**src/rtl/mem_arbiter.sv**
```systemverilog
// Round-robin arbiter and single-access sequencer for the shared fetch/LSU
// byte-masked memory port; one access in flight, response strobed per requester.
module mem_arbiter #(
  parameter int unsigned ADDR_W  = 11,
  parameter int unsigned DATA_W  = 32,
  parameter int unsigned MEM_LAT = 1
) (
  input  logic                  i_clk,
  input  logic                  i_reset,
  input  logic                  i_req0_valid,
  input  logic [ADDR_W-1:0]     i_req0_addr,
  output logic                  o_req0_ready,
  output logic                  o_rsp0_valid,
  output logic [DATA_W-1:0]     o_rsp0_rdata,
  input  logic                  i_req1_valid,
  input  logic [ADDR_W-1:0]     i_req1_addr,
  input  logic [DATA_W-1:0]     i_req1_wdata,
  input  logic [DATA_W/8-1:0]   i_req1_mask,
  input  logic                  i_req1_wren,
  output logic                  o_req1_ready,
  output logic                  o_rsp1_valid,
  output logic [DATA_W-1:0]     o_rsp1_rdata,
  output logic [ADDR_W-1:0]     o_mem_addr,
  output logic [DATA_W-1:0]     o_mem_wdata,
  output logic [DATA_W/8-1:0]   o_mem_mask,
  output logic                  o_mem_wren,
  input  logic [DATA_W-1:0]     i_mem_rdata,
  output logic                  o_busy
);

  localparam int unsigned MASK_W = DATA_W / 8;
  localparam int unsigned CNT_W  = (MEM_LAT > 1) ? $clog2(MEM_LAT) : 1;
  localparam bit          LAT0   = (MEM_LAT == 0);

  typedef enum logic [1:0] {S_IDLE, S_ISSUE, S_WAIT} state_e;

  typedef struct packed {
    logic [ADDR_W-1:0] addr;
    logic [DATA_W-1:0] wdata;
    logic [MASK_W-1:0] mask;
    logic              wren;
    logic              id;
  } req_t;

  state_e            state_q, state_d;
  logic              last_q, last_d;
  req_t              req_q, req_d;
  logic [CNT_W-1:0]  cnt_q, cnt_d;
  logic              mwren_q, mwren_d;
  logic              rsp0_v_q, rsp0_v_d, rsp1_v_q, rsp1_v_d;
  logic [DATA_W-1:0] rsp0_data_q, rsp0_data_d, rsp1_data_q, rsp1_data_d;
  logic              busy_q, busy_d;
  logic              gnt0, gnt1;
  logic              fin;
  logic [DATA_W-1:0] fin_data;

  // Grant only while idle; on a tie the requester that did not win last time goes.
  always_comb begin
    gnt0 = 1'b0;
    gnt1 = 1'b0;
    if (i_reset && state_q == S_IDLE) begin
      gnt0 = i_req0_valid && (!i_req1_valid || last_q);
      gnt1 = i_req1_valid && (!i_req0_valid || !last_q);
    end
  end

  assign o_req0_ready = gnt0;
  assign o_req1_ready = gnt1;

  always_comb begin
    state_d     = state_q;
    last_d      = last_q;
    req_d       = req_q;
    cnt_d       = cnt_q;
    mwren_d     = 1'b0;
    rsp0_v_d    = 1'b0;
    rsp1_v_d    = 1'b0;
    rsp0_data_d = rsp0_data_q;
    rsp1_data_d = rsp1_data_q;
    fin         = 1'b0;
    fin_data    = '0;
    case (state_q)
      S_IDLE: begin
        if (gnt0 || gnt1) begin
          // Fetch is always a full-word read.
          req_d.addr  = gnt1 ? i_req1_addr : i_req0_addr;
          req_d.wdata = gnt1 ? i_req1_wdata : '0;
          req_d.mask  = gnt1 ? i_req1_mask : '1;
          req_d.wren  = gnt1 && i_req1_wren;
          req_d.id    = gnt1;
          last_d      = gnt1;
          mwren_d     = gnt1 && i_req1_wren && (i_req1_mask != '0);
          state_d     = S_ISSUE;
        end
      end
      S_ISSUE: begin
        if (req_q.wren) begin
          fin = 1'b1;
        end else if (LAT0) begin
          fin      = 1'b1;
          fin_data = i_mem_rdata;
        end else begin
          state_d = S_WAIT;
          cnt_d   = CNT_W'(MEM_LAT - 1);
        end
      end
      S_WAIT: begin
        if (cnt_q == '0) begin
          fin      = 1'b1;
          fin_data = i_mem_rdata;
        end else begin
          cnt_d = cnt_q - CNT_W'(1);
        end
      end
      default: state_d = S_IDLE;
    endcase
    if (fin) begin
      state_d = S_IDLE;
      if (req_q.id) begin
        rsp1_v_d    = 1'b1;
        rsp1_data_d = fin_data;
      end else begin
        rsp0_v_d    = 1'b1;
        rsp0_data_d = fin_data;
      end
    end
    busy_d = (state_d != S_IDLE);
  end

  always_ff @(posedge i_clk or negedge i_reset) begin
    if (!i_reset) begin
      state_q     <= S_IDLE;
      last_q      <= 1'b1;
      req_q       <= '0;
      cnt_q       <= '0;
      mwren_q     <= 1'b0;
      rsp0_v_q    <= 1'b0;
      rsp1_v_q    <= 1'b0;
      rsp0_data_q <= '0;
      rsp1_data_q <= '0;
      busy_q      <= 1'b0;
    end else begin
      state_q     <= state_d;
      last_q      <= last_d;
      req_q       <= req_d;
      cnt_q       <= cnt_d;
      mwren_q     <= mwren_d;
      rsp0_v_q    <= rsp0_v_d;
      rsp1_v_q    <= rsp1_v_d;
      rsp0_data_q <= rsp0_data_d;
      rsp1_data_q <= rsp1_data_d;
      busy_q      <= busy_d;
    end
  end

  assign o_rsp0_valid = rsp0_v_q;
  assign o_rsp0_rdata = rsp0_data_q;
  assign o_rsp1_valid = rsp1_v_q;
  assign o_rsp1_rdata = rsp1_data_q;
  assign o_mem_addr   = req_q.addr;
  assign o_mem_wdata  = req_q.wdata;
  assign o_mem_mask   = req_q.mask;
  assign o_mem_wren   = mwren_q;
  assign o_busy       = busy_q;

endmodule

```
**config.mk**
```make
export PLATFORM = ihp-sg13g2
export DESIGN_NAME = mem_arbiter
export DESIGN_NICKNAME = d
export VERILOG_FILES = /design/src/rtl/mem_arbiter.sv
export SDC_FILE = /design/constraint.sdc
export NUM_CORES = 1
export LEC_CHECK = 0
export BUFFER_PORTS_ARGS = -buffer_cell sg13g2_buf_2
export CORE_MARGIN = 30
export CORE_UTILIZATION = 52
export CTS_CLUSTER_SIZE = 5
export DETAILED_ROUTE_END_ITERATION = 10
export GPL_TIMING_DRIVEN = 0
export HOLD_SLACK_MARGIN = 0.06
export PLACE_DENSITY = 0.82
export SKIP_LAST_GASP = 1
export SLEW_MARGIN = 20
export SYNTH_ARGS = -nofsm -noshare
export SYNTH_HDL_FRONTEND = slang
export SYNTH_SLANG_ARGS = --single-unit
```
**constraint.sdc**
```tcl
create_clock -name i_clk -period 2 [get_ports i_clk]
set_input_delay 0.1 -clock i_clk [delete_from_list [all_inputs] [get_ports i_clk]]
set_output_delay 0.1 -clock i_clk [all_outputs]
set_load 0.05 [all_outputs]
```
==> summary.txt, run 1 <==
Pwr
  • Leak pwr: 370 nW
  • Final Total Pwr: between 0.01 and 0.015 W
  • Cell Pwr Density: ~740 nW/µm²
  • Peak supply drop: 11.0 mV

Critical path
  • CP Capture Type: register
  • CP peak stage delay: ~0.38 ns
  • Crit Path Category: in -> reg
  • Crit path top cell by count: buf_1
  • Crit path DAT: ~2.2 ns
  • Worst setup SP type: input pin
  • CP max-delay cell: dlygate4sd3_1
  • Worst Path Max Fanout: 8
  • Crit-path cells: dlygate4sd3_1 > buf_2 > buf_1 > buf_1 > buf_1 > nand4_1 > buf_4 > inv_8 > buf_8 > buf_1 > a21oi_2 > a22oi_1 > dlygate4sd3_1
  • WP data required: between 2 and 2.5 ns

Worst hold path
  • Hold WC Path Type: in -> reg

Drt
  • Drt drc: 0
  • ANT nets after route: 0
  • First DRT Iteration DRCs: around 430
  • Drt pass-1 iters: 5
  • WL/cell: 32.8 µm
  • Routed wire length: about 30000 µm
  • Vias per cell: ~5.7
  • Routed vias: 5221

Logic synthesis
  • Largest area contributor in the synthesized netlist: dfrbpq_1
  • #FFs+latches synth: 120
  • Syn_nets: between 600 and 700
  • Top-area cell type share of the netlist area: 0.639
  • Post-synthesis cell type count: 26
  • Synth top area cells: dfrbpq_1, a22oi_1, inv_1
  • Cells after Synth: 506
  • Ys Warns: 1
  • Sequential fraction of the synthesis area: 0.639
  • Mapped cell area: 9210 µm²
  • Syn_area_per_cell: between 15 and 20 µm²

Run
  • Max Cap Viol: 0

Floorplanning
  • Die Ht: 193 µm
  • Initial Util: 0.525
  • Die X: ~190 µm
  • Core area: about 18000 µm²
  • Row count: 35
  • Tap Count: 0
  • Full die area: 37300 µm²
  • IO Count: around 210

STA
  • Actual slew at the worst max-slew pin: 0.288 ns
  • Fin Clk Skew: 0.0176 ns
  • Slew margin rel.: 0.885
  • F_max: between 500 and 600 MHz
  • Post-route setup slack: roughly 0.074 ns
  • Final Slew Violations: 0
  • Final setup vio count: 0
  • Post-route minimum period: roughly 1.9 ns
  • Max-fanout violation count: 1
  • Fin. Hold Viols: 0
  • RSZ-0062 raised after global routing: no
  • Final period util: 0.963

Run status
  • Failing checks: fanout limit
  • Status: finished with violations

Finish
  • Final instance area: roughly 14000 µm²
  • Final cell count without fillers: 915
  • ANT cells: 0
  • Post-layout util: 0.793
  • Layout area overhead: 51.1%
  • Final nets: 1004
  • Fraction of layout cells with a size suffix above 1: 0.333

Clocking
  • Clock sinks: 120
  • CTS root buf: buf_4
  • Bufs on Longest Clock Path: 3
  • Num CTS Buffers: between 40 and 50
  • H-tree depth: 5
  • Clock latency on the worst-skew pair: 0.43 ns
  • CTS tree: built
  • Reg clk slew, reported paths: ~0.04 ns

Placed design
  • Routability cong.: 0.628
  • Place WS: around 0.35 ns
  • Post-Place Cells: around 760
  • IO Port Bufs: roughly 210
  • Dpl hpwl: slightly above 20000 µm
  • DP Area: roughly 11000 µm²

Global routing
  • GRT Overall Usage: 0.106
  • Initial antenna violation count: 0
  • Number of global-route vias before repair: 5352
  • Largest net degree at the start of global routing: 17
  • GRT overflow: 0
  • First-pass GRT wire length: about 43000 µm
==> final timing paths <==
check | end | start | slack, ns | cells past startpoint
hold reg to reg | o_rsp1_rdata[5]$_DFFE_PN0P_ | o_rsp1_rdata[5]$_DFFE_PN0P_ | 0.29 | 2
setup / recovery | o_mem_addr[8]$_DFFE_PN0P_ | i_reset | 0.07 | 13
setup reg to reg | o_mem_addr[8]$_DFFE_PN0P_ | state_q[0]$_DFF_PN0_ | 0.46 | 9
max in group asynchronous | o_rsp1_rdata[26]$_DFFE_PN0P_ | i_reset | 0.84 | 6
hold / removal | o_rsp0_rdata[13]$_DFFE_PN0P_ | i_mem_rdata[13] | 0.24 | 4
min in group asynchronous | o_mem_wdata[26]$_DFFE_PN0P_ | i_reset | 0.40 | 3
==> what timing repair did <==
item,in CTS,in global routing
endpoints found under the hold margin,116,0
resized for setup,0,1
hold buffers,95,0
setup endpoints to repair,0,8
setup buffers,0,0
==> routing by layer <==
metal   routed length (µm)  share of wire  vias to the layer above  global-route usage
Metal1                   -              -                     2494                   -
Metal2               15600           0.52                     2505               0.267
Metal3               13000           0.43                      222               0.161
Metal4                1390          0.046                        0             0.00688
Metal5                   0              0                        -                   0
==> area by class of cell <==
| class | count | area, µm² |
|---|---|---|
| plain buffers | 76 | 797 |
| multi-input cells | 188 | 1850 |
| clock buffers | 49 | 856 |
| flip-flops and latches | 120 | 5880 |
| repair buffers | 352 | 3800 |
| clock inverters | 8 | 43.5 |
| fillers | 638 | 3620 |
| inverters | 122 | 677 |
==> flip-flops by register name (all words and copies together) (netlist names) <==
register      flops
o_mem_mask        4
req_q             2
o_rsp1_valid      1
state_q           2
o_rsp0_rdata     32
o_mem_wdata      32
o_mem_wren        1
o_mem_addr       11
o_busy            1
o_rsp0_valid      1
o_rsp1_rdata     32
last_q            1
==> critical path, delay by kind of cell <==
family,cells,cell delay [ns]
buf+inv,10,1.78
simple gates,1,0.16
compound gates,2,0.18
==> logic make-up (layout without fill, tap and decap cells) <==
family	after synthesis	in the layout	synth area share
AND/OR/NAND/NOR	60	60	0.0522
AO/OA/AOI/OAI	128	128	0.149
flip-flops	120	120	0.639
buffers and inverters	198	607	0.160
==> stage by stage <==
stage / hold slack, ns / TNS, ns
final: 0.240 / 0
after global routing: 0.226 / 0
after CTS: 0.218 / 0
after detailed placement: 0.275 / 0
after global placement: 0.270 / -7.40
after floorplan: 0.188 / 0
==> placed cells by master, fill, tap and decap left out, types with 11 or more instances in the layout <==
master / instances
a21oi_2: 11
a22oi_1: 80
buf_1: 92
buf_2: 223
buf_4: 43
buf_8: 23
dfrbpq_1: 120
dlygate4sd3_1: 95
inv_1: 129
nand2_1: 44
o21ai_1: 34
==> cells in the mapped netlist (all sizes together) <==
library cell and n:
nand4 1, nand3 1, a21oi 12, nand2 44, or2 2, buf 76, a21o 2, and2 1
nor2 4, o21ai 34, nand2b 3, nor3 1, dfrbpq 120, nand3b 1, a22oi 80, nor4 1
inv 122, and3 1
==> power by group <==
| part | total, W | internal, W | switching, W |
|---|---|---|---|
| Clock | 0.00195 | 0.00120 | 0.000749 |
| Combinational | 0.00356 | 0.00111 | 0.00245 |
| Sequential | 0.00482 | 0.00450 | 0.000323 |
| Total | 0.0103 | 0.00680 | 0.00352 |
Power figures use the tool's default switching activity.
==> run 2, diff against run 1 <==
--- a/config.mk
+++ b/config.mk
@@ -7,12 +7,12 @@
 export LEC_CHECK = 0
 export BUFFER_PORTS_ARGS = -buffer_cell sg13g2_buf_2
 export CORE_MARGIN = 30
-export CORE_UTILIZATION = 52
+export CORE_UTILIZATION = 40
 export CTS_CLUSTER_SIZE = 5
 export DETAILED_ROUTE_END_ITERATION = 10
 export GPL_TIMING_DRIVEN = 0
 export HOLD_SLACK_MARGIN = 0.06
-export PLACE_DENSITY = 0.82
+export PLACE_DENSITY = 0.65
 export SKIP_LAST_GASP = 1
 export SLEW_MARGIN = 20
 export SYNTH_ARGS = -nofsm -noshare
==> summary.txt, run 2 (synthesis results as in run 1) <==
Critical path
  • Worst setup path startpoint: state_q[0]$_DFF_PN0_
  • Crit-path cells: nor2_2 > nand4_1 > buf_4 > inv_8 > buf_16 > buf_1 > a21oi_2 > a22oi_1 > dlygate4sd3_1
  • Crit path DAT: 1.90 ns (-0.33 ns)
  • Reg2Reg Launch Point: state_q[0]$_DFF_PN0_
  • CP max-delay cell: dlygate4sd3_1
  • Worst setup SP type: register
  • WP data required: 2.24 ns (-0.06 ns)
  • Crit Path Category: reg -> reg
  • Worst Path Max Fanout: 8 (unchanged)
  • CP Capture Type: register
  • CP peak stage delay: 0.40 ns (+0.02 ns)

Pwr
  • Cell Pwr Density: 803 nW/µm² (+8.2%)
  • Peak supply drop: 8.00 mV (-27%)
  • Leak pwr: 674 nW (+82%)

STA
  • F_max: 603 MHz (+16%)
  • Max-fanout violation count: 1 (unchanged)
  • Final setup vio count: 0 (unchanged)
  • RSZ-0062 raised after global routing: no
  • Final Slew Violations: 0 (unchanged)
  • Final hold slack: 0.0796 ns (-0.160 ns)
  • Actual slew at the worst max-slew pin: 0.262 ns (-0.0260 ns)
  • Fin. Hold Viols: 0 (unchanged)
  • Fin Clk Skew: 0.00622 ns (-0.0114 ns)
  • Post-route minimum period: 1.66 ns (-0.268 ns)
  • Final period util: 0.829 (-0.134)
  • Slew margin rel.: 0.896 (+0.0104)

Clocking
  • Bufs on Longest Clock Path: 3 (unchanged)
  • Clock sinks: 120 (unchanged)
  • Num CTS Buffers: 49 (unchanged)
  • CTS resizes: 0 (unchanged)
  • Reg clk slew, reported paths: 0.02 ns (-0.02 ns)
  • Clock latency on the worst-skew pair: 0.37 ns (-0.06 ns)
  • H-tree depth: 5 (unchanged)
  • CTS tree: built
  • CTS root buf: buf_8

Global routing
  • First-pass GRT wire length: 42000 µm (-1.3%)
  • Number of global-route vias before repair: 5302 (-0.93%)
  • GRT Overall Usage: 0.0850 (-0.0206)
  • GRT overflow: 0 (unchanged)
  • Initial antenna violation count: 0 (unchanged)
  • Largest net degree at the start of global routing: 17 (unchanged)

Floorplanning
  • Row count: 40 (+14%)
  • Full die area: 44800 µm² (+20%)
  • Initial Util: 0.403 (-0.123)
  • Die X: 212 µm (+9.7%)
  • Die Ht: 212 µm (+9.7%)
  • Core area: 22900 µm² (+30%)
  • IO Count: 212 (unchanged)
  • Tap Count: 0 (unchanged)

Drt
  • ANT nets after route: 0 (unchanged)
  • First DRT Iteration DRCs: 315 (-26%)
  • WL/cell: 31.5 µm (-3.9%)
  • Routed vias: 5003 (-4.2%)
  • Drt pass-1 iters: 4 (-1)
  • Drt drc: 0 (unchanged)
  • Vias per cell: 5.49 (-3.9%)
  • Routed wire length: 28800 µm (-4.2%)

Worst hold path
  • Hold WC Path Type: in -> reg
  • Beginning of the worst hold path: i_req1_valid

Finish
  • Post-layout util: 0.635 (-0.159)
  • Layout area overhead: 57.6%
  • Final nets: 1001 (-0.30%)
  • Most frequent cells in the layout: buf_2, inv_1, dfrbpq_1
  • Fraction of layout cells with a size suffix above 1: 0.333 (unchanged)
  • Most common cell after layout, fill and taps aside: buf_2
  • Fill cells: 1075 (+68%)
  • ANT cells: 0 (unchanged)

Placed design
  • Routability cong.: 0.619 (-1.3%)
  • Dpl hpwl: 21200 µm (+3.4%)
  • IO Port Bufs: 211 (unchanged)

Run status
  • Failing checks: fanout limit
  • Status: finished with violations

Run
  • Max Cap Viol: 0 (unchanged)
[run 2: cell types whose count changed in the layout (fill, tap and decap cells not counted)]
cell,delta
buf_8,+17
buf_16,+16
buf_4,-33
buf_2,-1
dlygate4sd3_1,-2
[run 2: final cells by class]
class	instances	area [µm²]	share of cell area
Sequential cell	120	5880	0.405
Timing Repair Buffer	349	3760	0.259
Multi-Input combinational cell	188	1850	0.128
Clock buffer	49	1500	0.104
Buffer	76	797	0.0549
Inverter	122	677	0.0466
Clock inverter	8	43.5	0.00300
[run 2: stage by stage]
stage	setup TNS, ns	power (W)	worst slack [ns]	instance area, µm²	cells
2_1_floorplan	0	0.00693	1.17	9210	506
3_3_place_gp	-10.57	0.00803	-0.231	11100	717
3_5_place_dp	0	0.00814	0.485	11400	762
4_1_cts	0	0.0117	0.410	14500	912
5_1_grt	0	0.0121	0.291	14500	912
6_report	0	0.0117	0.341	14500	912
[run 2: path summary, 6_finish.rpt]
path | slack, ns | depth (start not counted) | endpoint
max | 0.34 | 9 | o_mem_addr[0]$_DFFE_PN0P_
min | 0.08 | 4 | req_q[0]$_DFFE_PN0P_
max reg2reg | 0.34 | 9 | o_mem_addr[0]$_DFFE_PN0P_
min reg2reg | 0.28 | 2 | o_rsp1_rdata[22]$_DFFE_PN0P_
max in group asynchronous | 1.27 | 4 | o_rsp1_rdata[1]$_DFFE_PN0P_
min in group asynchronous | 0.13 | 2 | o_mem_wdata[18]$_DFFE_PN0P_
[run 2: worst max-delay path: cells and delay by family, from the launching register on]
kind	cells	cell delay, ns
AO/OA/AOI/OAI	2	0.23
buffers and inverters	5	0.89
flip-flops	1	0.20
AND/OR/NAND/NOR	2	0.23
[run 2: timing repair]
item	CTS	global route
endpoints found under the hold margin	115	0
hold buffers	93	0
setup endpoints to repair	0	0
setup buffers	0	0
[run 2: layer usage]
layer | up-vias | global-route usage | wire [µm]
Metal1 | 2491 | - | -
Metal2 | 2378 | 0.211 | 15200
Metal3 | 132 | 0.136 | 12900
Metal4 | 2 | 0.000880 | 654
Metal5 | - | 0 | 3
[run 2: report_power, final]
| group | switching [W] | internal, W |
|---|---|---|
| Clock | 0.000945 | 0.00238 |
| Combinational | 0.00241 | 0.00110 |
| Sequential | 0.000310 | 0.00451 |
| Total | 0.00367 | 0.00799 |
==> run 3, diff against run 2 <==
--- a/config.mk
+++ b/config.mk
@@ -12,7 +12,7 @@
 export DETAILED_ROUTE_END_ITERATION = 10
 export GPL_TIMING_DRIVEN = 0
 export HOLD_SLACK_MARGIN = 0.06
-export PLACE_DENSITY = 0.65
+export PLACE_DENSITY = 0.67
 export SKIP_LAST_GASP = 1
 export SLEW_MARGIN = 20
 export SYNTH_ARGS = -nofsm -noshare
==> constraint.sdc (replaced) <==
create_clock -name i_clk -period 1.48 [get_ports i_clk]
set_input_delay 0.074 -clock i_clk [delete_from_list [all_inputs] [get_ports i_clk]]
set_output_delay 0.074 -clock i_clk [all_outputs]
set_load 0.05 [all_outputs]
==> summary.txt, run 3 (synthesis results as in run 1) <==
Run status
  • Status: finished with violations
  • Failing checks: fanout limit

Clocking
  • Num CTS Buffers: 49 (unchanged)
  • CTS tree: built
  • CTS root buf: buf_8
  • Clock latency on the worst-skew pair: 0.37 ns (about the same)
  • Reg clk slew, reported paths: 0.02 ns (about the same)
  • Bufs on Longest Clock Path: 3 (unchanged)
  • Setup bufs post-CTS: 0 (unchanged)
  • Clock sinks: 120 (unchanged)
  • H-tree depth: 5 (unchanged)

Drt
  • Routed wire length: 28500 µm (-1.1%)
  • ANT nets after route: 0 (unchanged)
  • Drt drc: 0 (unchanged)
  • First DRT Iteration DRCs: 304 (-3.5%)
  • Routed vias: 4954 (-0.98%)
  • WL/cell: 31.1 µm (-1.4%)
  • Vias per cell: 5.41 (-1.3%)
  • Drt pass-1 iters: 4 (unchanged)

Pwr
  • Peak supply drop: 23.7 mV (+200%)
  • Power Internal: 0.0107 W (+34%)
  • Cell Pwr Density: 1070 nW/µm² (+34%)
  • Leak pwr: 674 nW (about the same)
  • Switch share: 0.313 (-0.00134)
  • Clock Power Share: 0.286 (about the same)
  • Gate power share: 0.298 (-0.004)
  • Psw: 0.00490 W (+34%)
  • Final Total Pwr: 0.0156 W (+34%)
  • Sequential share of power: 0.416 (+0.003)

Placed design
  • Place WS: -0.175 ns (-0.660 ns)
  • Dpl hpwl: 20800 µm (-1.5%)
  • Routability cong.: 0.608 (-1.8%)
  • IO Port Bufs: 211 (unchanged)

Global routing
  • Initial antenna violation count: 0 (unchanged)
  • GRT overflow: 0 (unchanged)
  • First-pass GRT wire length: 41500 µm (-1.1%)
  • GRT Overall Usage: 0.0840 (-0.000969)
  • Number of global-route vias before repair: 5251 (-0.96%)
  • Largest net degree at the start of global routing: 17 (unchanged)

Critical path
  • Worst setup SP type: register
  • Crit path DAT: 1.30 ns (-0.60 ns)
  • CP Capture Type: primary output
  • R2R cell count: 8 (-1)
  • Crit Path Category: reg -> out
  • R2R setup slack: 0.18 ns (-0.16 ns)
  • Worst Path Max Fanout: 8 (unchanged)
  • WP data required: 1.41 ns (-0.83 ns)

STA
  • Final setup vio count: 0 (unchanged)
  • Slew margin rel.: 0.884 (-0.0111)
  • RSZ-0062 raised after global routing: no
  • Final period util: 0.930
  • Final hold slack: 0.257 ns (+0.178 ns)
  • Fin Clk Skew: 0.00490 ns (-0.00131 ns)
  • Post-route minimum period: around 1.4 ns
  • Max-fanout violation count: 1 (unchanged)
  • Setup TNS: 0 ns (unchanged)
  • Post-route setup slack: 0.104 ns (-0.237 ns)
  • Fin. Hold Viols: 0 (unchanged)
  • F_max: approximately 730 MHz
  • Actual slew at the worst max-slew pin: 0.290 ns (+0.0277 ns)
  • Final Slew Violations: 0 (unchanged)

Finish
  • Sequential cell area: 5880 µm² (unchanged)
  • ANT cells: 0 (unchanged)
  • Most common cell after layout, fill and taps aside: buf_2
  • Multi-input logic area: 1850 µm² (unchanged)
  • Layout area overhead: 58.2%
  • Post-layout util: 0.637 (+0.00214)
  • Most frequent cells in the layout: buf_2, inv_1, dfrbpq_1
  • Fraction of layout cells with a size suffix above 1: 0.334 (+0.00109)
  • Final nets: 1004 (+0.30%)
  • Fill cells: 1050 (-2.3%)

Floorplanning
  • Row count: 40 (unchanged)
  • Die Ht: 212 µm (unchanged)
  • Tap Count: 0 (unchanged)
  • Die X: 212 µm (unchanged)
  • Full die area: 44800 µm² (unchanged)
  • Core area: 22900 µm² (unchanged)
  • Initial Util: 0.403 (unchanged)
  • IO Count: 212 (unchanged)

Worst hold path
  • Hold-critical path depth: 4 (unchanged)
  • Hold WC Path Type: in -> reg

Run
  • Max Cap Viol: 0 (unchanged)
[run 3: changes by cell type in the layout (fill, tap and decap cells not counted)]
cell	change
buf_1	-1
dlygate4sd3_1	+2
buf_4	+1
buf_2	+1
[run 3: worst paths after layout]
| kind | to | from |
|---|---|---|
| setup / recovery | o_req1_ready | state_q[0]$_DFF_PN0_ |
| hold / removal | o_mem_addr[2]$_DFFE_PN0P_ | i_req0_addr[2] |
| setup reg to reg | o_mem_addr[10]$_DFFE_PN0P_ | state_q[0]$_DFF_PN0_ |
| hold reg to reg | o_rsp1_rdata[14]$_DFFE_PN0P_ | o_rsp1_rdata[14]$_DFFE_PN0P_ |
| max in group asynchronous | o_mem_wdata[3]$_DFFE_PN0P_ | i_reset |
| min in group asynchronous | o_mem_wdata[20]$_DFFE_PN0P_ | i_reset |
[run 3: power by group through the flow]
stage                     registers, W  logic, W  clock network [W]
after floorplan                0.00787   0.00150                  0
after global placement         0.00648   0.00436                  0
after detailed placement       0.00652   0.00447                  0
after CTS                      0.00650   0.00465            0.00451
after global routing           0.00659   0.00494            0.00469
final                          0.00650   0.00465            0.00448
[run 3: final cells by class]
type / count / area share
Buffer: 76 / 0.0547
Clock buffer: 49 / 0.103
Clock inverter: 8 / 0.00299
Inverter: 122 / 0.0465
Multi-Input combinational cell: 188 / 0.127
Sequential cell: 120 / 0.404
Timing Repair Buffer: 352 / 0.262
[run 3: worst max-delay path, cell delays in order, from the launching register on]
cell and delay [ns]:
dfrbpq_1 0.20, nor2_2 0.09, nand4_1 0.13, buf_4 0.13, inv_8 0.05, buf_8 0.08, buf_2 0.12, buf_4 0.15
[run 3: layer usage]
layer   wire (µm)  global-route usage  up-vias  part of all wire
Metal5          0                   0        -                 0
Metal2      15100               0.209     2357              0.53
Metal1          -                   -     2482                 -
Metal3      12800               0.134      115              0.45
Metal4        580             0.00156        0             0.020
[run 3: through the flow]
| step | cells | cell area [µm²] |
|---|---|---|
| 2_1_floorplan | 506 | 9210 |
| 3_3_place_gp | 717 | 11100 |
| 3_5_place_dp | 763 | 11500 |
| 4_1_cts | 915 | 14600 |
| 5_1_grt | 915 | 14600 |
| 6_report | 915 | 14600 |
[run 3: what timing repair did]
item                                   CTS  global route
endpoints found under the hold margin  116             0
gates resized for setup                  2             1
setup endpoints to repair                1             1
hold buffers                            95             0
